===== src/rtl/seq_shift_rotate_unit.sv =====
`default_nettype none
// ============================================================================
// Module      : seq_shift_rotate_unit
// Description : Iterative shift/rotate engine. Applies up to STEP positions
//               of ROL/ROR/SLL/SRL/SRA per cycle to a working register until
//               the requested amount is consumed. Valid/ready on both sides.
//               Carry-out reports the last bit shifted or wrapped out.
// Revision    : 1.0 - initial release
// ============================================================================
module seq_shift_rotate_unit #(
  parameter  int WIDTH = 32,
  parameter  int STEP  = 1,
  localparam int AMT_W = $clog2(WIDTH)
) (
  input  logic             clk,
  input  logic             reset,
  input  logic             in_valid,
  output logic             in_ready,
  input  logic [WIDTH-1:0] a,
  input  logic [AMT_W-1:0] amt,
  input  logic [2:0]       op,
  output logic             out_valid,
  input  logic             out_ready,
  output logic [WIDTH-1:0] y,
  output logic             c_out
);

  localparam logic [2:0]       C_OP_ROL = 3'd0;
  localparam logic [2:0]       C_OP_ROR = 3'd1;
  localparam logic [2:0]       C_OP_SLL = 3'd2;
  localparam logic [2:0]       C_OP_SRL = 3'd3;
  localparam logic [2:0]       C_OP_SRA = 3'd4;
  localparam logic [AMT_W-1:0] C_STEP   = AMT_W'(STEP);

  typedef enum logic [1:0] {
    S_IDLE = 2'd0,
    S_BUSY = 2'd1,
    S_DONE = 2'd2
  } state_t;

  state_t             r_state;
  state_t             w_state_next;
  logic [WIDTH-1:0]   r_work;
  logic [2:0]         r_op;
  logic [AMT_W-1:0]   r_rem;
  logic               r_cout;
  logic [WIDTH-1:0]   w_step_work;
  logic               w_step_cout;
  logic               w_last;
  logic               w_skip;

  // The cycle that consumes the remaining amount is the final BUSY cycle.
  assign w_last = (r_rem <= C_STEP);

  // Zero amount or reserved op needs no shifting: result is the operand.
  assign w_skip = (amt == '0) || (op > C_OP_SRA);

  // One BUSY cycle: a chain of single-position moves, only the first
  // min(STEP, rem) of which are enabled; carry tracks the last bit moved out.
  always_comb begin
    w_step_work = r_work;
    w_step_cout = r_cout;
    for (int i = 0; i < STEP; i++) begin
      if (i < int'(r_rem)) begin
        case (r_op)
          C_OP_ROL: begin
            w_step_cout = w_step_work[WIDTH-1];
            w_step_work = {w_step_work[WIDTH-2:0], w_step_work[WIDTH-1]};
          end
          C_OP_ROR: begin
            w_step_cout = w_step_work[0];
            w_step_work = {w_step_work[0], w_step_work[WIDTH-1:1]};
          end
          C_OP_SLL: begin
            w_step_cout = w_step_work[WIDTH-1];
            w_step_work = {w_step_work[WIDTH-2:0], 1'b0};
          end
          C_OP_SRL: begin
            w_step_cout = w_step_work[0];
            w_step_work = {1'b0, w_step_work[WIDTH-1:1]};
          end
          C_OP_SRA: begin
            w_step_cout = w_step_work[0];
            w_step_work = {w_step_work[WIDTH-1], w_step_work[WIDTH-1:1]};
          end
          default: begin
            w_step_cout = w_step_cout;
            w_step_work = w_step_work;
          end
        endcase
      end
    end
  end

  // State register.
  always_ff @(posedge clk) begin
    if (reset) begin
      r_state <= S_IDLE;
    end else begin
      r_state <= w_state_next;
    end
  end

  // Next-state logic and handshake outputs derived from the state.
  always_comb begin
    w_state_next = r_state;
    in_ready     = 1'b0;
    out_valid    = 1'b0;
    case (r_state)
      S_IDLE: begin
        in_ready = 1'b1;
        if (in_valid) begin
          w_state_next = w_skip ? S_DONE : S_BUSY;
        end
      end
      S_BUSY: begin
        if (w_last) begin
          w_state_next = S_DONE;
        end
      end
      S_DONE: begin
        out_valid = 1'b1;
        if (out_ready) begin
          w_state_next = S_IDLE;
        end
      end
      default: begin
        w_state_next = S_IDLE;
      end
    endcase
  end

  // Datapath: latch the request on accept, advance one step per BUSY cycle,
  // hold everything in DONE so y/c_out stay stable until consumed.
  always_ff @(posedge clk) begin
    if (reset) begin
      r_work <= '0;
      r_op   <= '0;
      r_rem  <= '0;
      r_cout <= 1'b0;
    end else begin
      case (r_state)
        S_IDLE: begin
          if (in_valid) begin
            r_work <= a;
            r_op   <= op;
            r_rem  <= amt;
            r_cout <= 1'b0;
          end
        end
        S_BUSY: begin
          r_work <= w_step_work;
          r_cout <= w_step_cout;
          r_rem  <= w_last ? '0 : (r_rem - C_STEP);
        end
        default: begin
          r_work <= r_work;
        end
      endcase
    end
  end

  assign y     = r_work;
  assign c_out = r_cout;

endmodule
`default_nettype wire


===== config.mk =====
export PLATFORM = asap7
export DESIGN_NAME = seq_shift_rotate_unit
export DESIGN_NICKNAME = d
export VERILOG_FILES = /design/src/rtl/seq_shift_rotate_unit.sv
export SDC_FILE = /design/constraint.sdc
export NUM_CORES = 1
export LEC_CHECK = 0
export BUFFER_PORTS_ARGS = -buffer_cell BUFx2_ASAP7_75t_R
export CORE_MARGIN = 0.5
export CORE_UTILIZATION = 45
export CORNER = BC
export DETAILED_ROUTE_END_ITERATION = 10
export PLACE_DENSITY = 0.69
export SYNTH_ARGS = -nofsm -noshare
export SYNTH_HDL_FRONTEND = slang
export SYNTH_SLANG_ARGS = --single-unit

===== constraint.sdc =====
# times in ps, capacitances in fF
create_clock -name clk -period 400 [get_ports clk]
set_input_delay 20 -clock clk [delete_from_list [all_inputs] [get_ports clk]]
set_output_delay 20 -clock clk [all_outputs]
set_load 2 [all_outputs]

==> impl_metrics.tcl, run 1 <==
set metrics [dict create \
    status "complete, no violations" \
    synth_nets 415 \
    cts_tree "done" \
    grt_max_degree 37 \
    diodes 0 \
    ant_nets 0 \
    vias 3642 \
    grt_pass1_wl_mm 1.53 \
    cts_made_buffers 5 \
    grt_pass1_vias 3549 \
    rsz0062_at_grt "false" \
    cp-end-kind "flop" \
    seqCellArea_um2 12.5 \
    min_path_type "in -> reg" \
    netlist.area_leader.share_pct 27.9 \
    cts_root_buffer "BUFx2" \
    gp_congestion 0.511 \
    drive_gt1_share_pct 47.3 \
    layout_commonest_cell "BUFx2" \
    dieArea_um2 121 \
    ir_drop_uv 3290 \
    ys_warn_count 1 \
    finalSetupViolations 0 \
    track_usage_pct 9.49 \
    arrival_ps 275 \
    grt-busiest-layer "M2" \
    dieHeight_um 11.0 \
    synthCells 371 \
    core_um2 96.6 \
    synth_area_leader_cell "DFFHQNx1" \
    setup_tns_ps 0 \
    cp.required_ps 429 \
    synth_area_um2 45.0 \
    max_freq_mhz 4060 \
    grt-ovfl-total 0 \
    power.total_mw 0.549 \
    syn_area_per_cell_um2 0.121 \
    drt-total-wl_um 940 \
    nNetsFinal 470 \
    final_cell_mix "BUFx2 (89), OA21x2 (62), DFFHQNx1 (43)" \
    synth_area_leaders "DFFHQNx1 (28%), OA21x2 (14%), AOI211x1 (12%), OA211x2 (9.3%), AO21x1 (7.4%)" \
    firstDrtPassIters 3 \
    synth.distinct_cells 31 \
    tightest_slew_ps 161 \
    dieWidth_um 11.0 \
    place_area_um2 49.9 \
    multiInputGateArea_um2 27.3 \
    finalHoldViolCount 0 \
    skew_ps 3.66 \
    io_buffers 78 \
    cts_sinks 43 \
    maxCapViolCount 0 \
    timing.final.crit_share_pct 61.6 \
    design_area_um2 50.9 \
    fill_cells 544 \
    io_pins 79 \
    max-clock-path-buffers 2 \
    htree_levels 2 \
    core.rowCount 36 \
    dpl.hpwl_um 599 \
    m4_usage_pct 2.45 \
    whs_ps 1.61 \
    clk_latency_ps 41 \
    ys_seq_area_share_pct 27.9 \
    drc 0 \
    ys_seq_elements 43 \
    syn_to_final_growth_pct 13.2 \
    power.leakage_nw 28.3 \
    initialDrtViolationCount 124 \
    cts_setup_buffers 0 \
    slew_headroom_pct 49.8 \
    crit_type "reg -> reg" \
    cts.clk_slew.worst_paths_ps 29 \
    use_m3_pct 19.2 \
    powerDensity_nw_per_um2 10800 \
    timing.final.crit_period_ps 246 \
    startpoint_type "flop" \
    grt_util_m2_pct 22.1 \
    crit_fanout 34 \
    start_util_pct 46.6 \
    via_per_inst 7.30 \
    routedWlPerCell_um 1.88 \
    slew_violations 0 \
]
cells by family (layout without fill, tap and decap cells):
group	count (synthesis)	after routing	share of synthesized area, %
AOI/OAI and AO/OA	182	182	47.0
DFF	43	43	27.9
buffers and inverters	81	137	11.5
and+or+nand+nor	65	65	13.6
worst max-delay path, stage by stage, from the launching register on:
cell	delay, ps
DFFHQNx1	64
NAND2x2	64
BUFx6f	36
NAND2x1	10
OA211x2	28
AOI211x1	11
final timing paths:
path	startpoint	end	slack, ps	cells past startpoint
worst min register to register	y[30]$_SDFFE_PP0P_	y[30]$_SDFFE_PP0P_	45	1
worst max-delay path	r_state[1]$_SDFFE_PP0P_	y[2]$_SDFFE_PP0P_	154	5
worst max register to register	r_state[1]$_SDFFE_PP0P_	y[2]$_SDFFE_PP0P_	154	5
worst min-delay path	amt[1]	r_rem[1]$_SDFFE_PP0P_	2	3
what timing repair did:
item | in CTS | in global routing
hold endpoints to repair | 4 | 1
endpoints found under the setup margin | 0 | 0
hold buffers | 4 | 1
resized for setup | 0 | 0
metrics by stage:
step / instances / setup WS, ps / util, %
floorplan: 371 / 202 / -
global placement: 486 / 168 / 51.7
detailed placement: 486 / 165 / 51.7
CTS: 498 / 158 / 52.7
global route: 499 / 146 / 52.7
finish: 499 / 154 / 52.7
cell usage after synthesis (all sizes together):
master and number:
OA21 62, DFFHQN 43, INV 43, AO21 38, BUF 38, NAND2 38, OA211 36, AOI211 31
NOR2 7, AND4 6, AO32 6, AND3 4, OAI21 4, OR3 3, AND2 2, AO221 2
AND5 1, AO22 1, AOI21 1, NOR3 1, OA22 1, OR2 1, OR4 1, OR5 1
flip-flops by register name, indices dropped and copies added, names as in the netlist:
| signal | cells |
|---|---|
| c_out | 1 |
| r_state | 2 |
| r_rem | 5 |
| y | 32 |
| r_op | 3 |
layout make-up:
class	count	area share (%)
multi-input cells	247	53.6
repair buffers	86	12.5
well taps	72	4.12
inverters	43	3.81
clock buffers	8	1.32
flip-flops and latches	43	24.6
layer usage:
metal,wire (um),vias to the layer above
M4,86,48
M1,-,1435
M2,365,1935
M7,0,-
M5,26,0
M6,0,0
M3,461,224
power breakdown:
part	total (mW)	internal [mW]	leakage [nW]	switching, mW
clock	0.0866	0.0321	0.435	0.0545
combinational	0.238	0.126	20.9	0.112
sequential	0.225	0.195	6.92	0.0299
total	0.549	0.352	28.3	0.197
(Power assumes the default switching activity.)
==> inputs of run 2 (changes only) <==
==> constraint.sdc (replaced) <==
# times in ps, capacitances in fF
create_clock -name clk -period 240 [get_ports clk]
set_input_delay 12 -clock clk [delete_from_list [all_inputs] [get_ports clk]]
set_output_delay 12 -clock clk [all_outputs]
set_load 2 [all_outputs]
==> run 2 against run 1 <==
  * Maximum frequency is 9.7% higher
  * Global-route usage grew 0.18 points
  * Count of clock-buffer cells in the layout unchanged
  * Critical path type unchanged
==> impl_metrics.tcl, run 2 (synthesized netlist as in run 1, its figures left out) <==
set metrics [dict create \
    vias 3776 \
    drt-total-wl_um 960 \
    dpl.hpwl_um 631 \
    crit_fanout 31 \
    grt_pass1_vias 3612 \
    cts_hold_buf 27 \
    io_pins 79 \
    ctsResizeCount 0 \
    crit_type "reg -> reg" \
    grt_pass1_wl_mm 1.56 \
    finalSetupViolations 0 \
    nNetsFinal 506 \
    min_path_type "in -> reg" \
    cp.required_ps 267 \
    start_util_pct 46.6 \
    timing.final.crit_share_pct 93.5 \
    cts.clk_slew.worst_paths_ps 30 \
    drive_gt1_share_pct 51.4 \
    cts_sinks 43 \
    clk_latency_ps 42 \
    multiInputGateArea_um2 27.3 \
    cts_tree "done" \
    max_freq_mhz 4460 \
    io_buffers 78 \
    via_per_inst 7.06 \
    power.leakage_nw 30.5 \
    finalHoldViolCount 0 \
    tightest_slew_ps 91.9 \
    arrival_ps 252 \
    setup_tns_ps 0 \
    status "complete, no violations" \
    cts_setup_buffers 0 \
    drc 0 \
    slew_headroom_pct 71.3 \
    timing.final.crit_period_ps 224 \
    powerDensity_nw_per_um2 17500 \
    core.rowCount 36 \
    grt-ovfl-total 0 \
    rsz0062_at_grt "false" \
    fill_cells 541 \
    max-clock-path-buffers 2 \
    dieWidth_um 11.0 \
    cts_made_buffers 5 \
    dieHeight_um 11.0 \
    cts_root_buffer "BUFx2" \
    grt_max_degree 34 \
    slew_violations 0 \
    track_usage_pct 9.67 \
    seqCellArea_um2 12.5 \
    diodes 0 \
    dieArea_um2 121 \
    firstDrtPassIters 4 \
    whs_ps 0.471 \
    ant_nets 0 \
    layout_commonest_cell "BUFx2" \
    syn_to_final_growth_pct 19.7 \
    htree_levels 2 \
    initialDrtViolationCount 64 \
    core_um2 96.6 \
    routedWlPerCell_um 1.79 \
    cp-end-kind "flop" \
    gp_congestion 0.516 \
    final_cell_mix "BUFx2 (118), OA21x2 (62), DFFHQNx1 (43)" \
    startpoint_type "flop" \
    ir_drop_uv 4600 \
    maxCapViolCount 0 \
    skew_ps 4.88 \
    largest_reg_flops 32 \
]
[run 2: cell types whose count changed in the layout (fill, tap and decap cells not counted), sizes merged]
cell,before,now
BUF,94,130
[run 2: critical path: stages (launching register included)]
cell	delay, ps
DFFHQNx1	54
AND4x1	28
AND4x2	33
NOR3x2	36
OA211x2	45
AOI211x1	11
[run 2: final timing paths]
kind	start	endpoint	slack (ps)	cells after the start
setup / recovery	r_rem[1]$_SDFFE_PP0P_	y[5]$_SDFFE_PP0P_	16	5
hold / removal	a[16]	y[16]$_SDFFE_PP0P_	0.5	4
setup reg to reg	r_rem[1]$_SDFFE_PP0P_	y[5]$_SDFFE_PP0P_	16	5
hold reg to reg	y[30]$_SDFFE_PP0P_	y[30]$_SDFFE_PP0P_	45	1
[run 2: routing by layer]
| metal | global-route usage (%) | vias to the layer above | routed length, um | share of wire [%] |
|---|---|---|---|---|
| M5 | 2.64 | 0 | 29 | 3.0 |
| M2 | 21.8 | 1973 | 366 | 38 |
| M6 | 0 | 0 | 0 | 0 |
| M3 | 19.6 | 251 | 475 | 49 |
| M1 | - | 1507 | - | - |
| M4 | 2.91 | 45 | 89 | 9.3 |
| M7 | 0 | - | 0 | 0 |
[run 2: power by group]
part           switching [mW]  total [mW]  internal, mW
sequential             0.0488       0.373         0.324
clock                  0.0907       0.158        0.0670
combinational           0.192       0.412         0.220
total                   0.332       0.943         0.611
[run 2: layout make-up]
type	count	area share [%]
Multi-Input combinational cell	247	50.7
Sequential cell	43	23.3
Timing Repair Buffer	122	17.1
Tap cell	72	3.90
Inverter	43	3.60
Clock buffer	8	1.38
[run 2: metrics by stage]
stage,area (um^2),total power [mW],worst slack [ps],utilization [%],instances
final,53.9,0.943,15.6,55.8,535
after global routing,53.9,0.972,8.70,55.8,535
after CTS,53.4,0.943,17.7,55.3,529
after detailed placement,50.7,0.783,24.7,52.5,494
after global placement,50.7,0.782,26.4,52.5,494
after floorplan,45.0,0.719,42.1,-,371
==> inputs of run 3 (changes only) <==
--- a/config.mk
+++ b/config.mk
@@ -10,7 +10,7 @@
 export CORE_UTILIZATION = 45
 export CORNER = BC
 export DETAILED_ROUTE_END_ITERATION = 10
-export PLACE_DENSITY = 0.69
+export PLACE_DENSITY_LB_ADDON = 0.15
 export SYNTH_ARGS = -nofsm -noshare
 export SYNTH_HDL_FRONTEND = slang
 export SYNTH_SLANG_ARGS = --single-unit
==> run 3 against run 2 <==
  * Cell count is 2.2% lower
  * Non-clock buffer count is 11 lower
  * Sequential share of layout area is 0.44 points higher
  * Via count shrank 1.7%
  * Worst setup slack lost 4.0 ps
  * Design area fell by 1.8%
  * Combinational power about the same
  * Worst hold slack gained 0.34 ps
  * Sequential power is essentially flat
  * Register-to-register slack got worse by 4 ps
  * Routed wire length shrank 1.9%
  * Utilization down 1.0 points
==> impl_metrics.tcl, run 3 (synthesized netlist as in run 1, its figures left out) <==
set metrics [dict create \
    cts_root_buffer "BUFx2" \
    firstDrtPassIters 4 \
    max_freq_mhz 4380 \
    timing.final.crit_share_pct 95.2 \
    gp_congestion 0.509 \
    dpl.hpwl_um 643 \
    maxCapViolCount 0 \
    via_per_inst 7.10 \
    final_cell_mix "BUFx2 (103), OA21x2 (62), DFFHQNx1 (43)" \
    nNetsFinal 495 \
    dieArea_um2 121 \
    startpoint_type "flop" \
    crit_type "reg -> reg" \
    cp.required_ps 268 \
    rsz0062_at_grt "false" \
    drc 0 \
    min_path_type "in -> reg" \
    syn_to_final_growth_pct 17.5 \
    crit_fanout 31 \
    core.rowCount 36 \
    slew_headroom_pct 70.3 \
    dieWidth_um 11.0 \
    cts.clk_slew.worst_paths_ps 30 \
    start_util_pct 46.6 \
    max-clock-path-buffers 2 \
    whs_ps 0.810 \
    ir_drop_uv 4490 \
    track_usage_pct 9.58 \
    htree_levels 2 \
    grt_pass1_wl_mm 1.57 \
    cts_made_buffers 5 \
    clk_latency_ps 41 \
    routedWlPerCell_um 1.80 \
    layout_commonest_cell "BUFx2" \
    skew_ps 4.12 \
    ctsResizeCount 0 \
    tightest_slew_ps 95.2 \
    diodes 0 \
    status "complete, no violations" \
    io_pins 79 \
    finalHoldViolCount 0 \
    timing.final.crit_period_ps 228 \
    vias 3711 \
    cts_tree "done" \
    critPathSlowestCell "DFFHQNx1" \
    power.leakage_nw 30.0 \
    io_buffers 78 \
    critical_path.max_stage_delay_ps 53 \
    arrival_ps 256 \
    grt-ovfl-total 0 \
    cp-end-kind "flop" \
    drive_gt1_share_pct 50.1 \
    largest_reg_flops 32 \
    ant_nets 0 \
    dieHeight_um 11.0 \
    core_um2 96.6 \
    drt-total-wl_um 942 \
    path_cells "AND4x1 -> AND4x2 -> NOR3x2 -> OA211x2 -> AOI211x1" \
    initialDrtViolationCount 89 \
    cts_sinks 43 \
    grt_max_degree 34 \
    powerDensity_nw_per_um2 17200 \
    finalSetupViolations 0 \
    slew_violations 0 \
    grt_pass1_vias 3557 \
    setup_tns_ps 0 \
]
-- run 3: area by class of cell --
type,count,area [um^2]
multi-input cells,247,27.3
repair buffers,111,8.47
well taps,72,2.10
flip-flops and latches,43,12.5
clock buffers,6,0.437
inverters,43,1.94
fillers,567,43.7
clock inverters,1,0.0729
-- run 3: what timing repair did --
item,in CTS,in global routing
endpoints found under the setup margin,0,0
hold endpoints to repair,19,0
setup buffers,0,0
hold buffers,19,0
-- run 3: path summary, 6_finish.rpt --
check	from	endpoint	slack, ps	depth (start not counted)
max reg2reg	r_rem[1]$_SDFFE_PP0P_	y[23]$_SDFFE_PP0P_	12	5
min reg2reg	y[30]$_SDFFE_PP0P_	y[30]$_SDFFE_PP0P_	45	1
min	a[18]	y[18]$_SDFFE_PP0P_	0.8	4
max	r_rem[1]$_SDFFE_PP0P_	y[23]$_SDFFE_PP0P_	12	5
-- run 3: where the power goes --
| part | internal (mW) | total, mW | leakage, nW | switching [mW] |
|---|---|---|---|---|
| combinational | 0.218 | 0.412 | 22.8 | 0.193 |
| sequential | 0.324 | 0.371 | 6.92 | 0.0469 |
| clock | 0.0361 | 0.126 | 0.310 | 0.0904 |
-- run 3: per-layer routing --
metal,track usage (%),wire length (um),up-vias
M1,-,-,1484
M7,0,0,-
M3,19.1,449,204
M6,0,0,0
M5,2.12,23,0
M4,2.52,73,44
M2,22.8,396,1979
-- run 3: critical path, delay by kind of cell (launching register included) --
family / cells / cell delay, ps
and+or+nand+nor: 3 / 97
AOI/OAI and AO/OA: 2 / 58
DFF: 1 / 53
-- run 3: stage by stage --
stage / util [%] / power [mW] / cell area [um^2] / instances / worst slack (ps)
5_1_grt: 54.7 / 0.939 / 52.9 / 523 / 5.84
2_1_floorplan: - / 0.719 / 45.0 / 371 / 42.1
3_5_place_dp: 52.8 / 0.786 / 51.0 / 497 / 23.9
6_report: 54.7 / 0.909 / 52.9 / 523 / 11.6
4_1_cts: 54.7 / 0.913 / 52.9 / 523 / 16.6
3_3_place_gp: 52.8 / 0.785 / 51.0 / 497 / 25.5
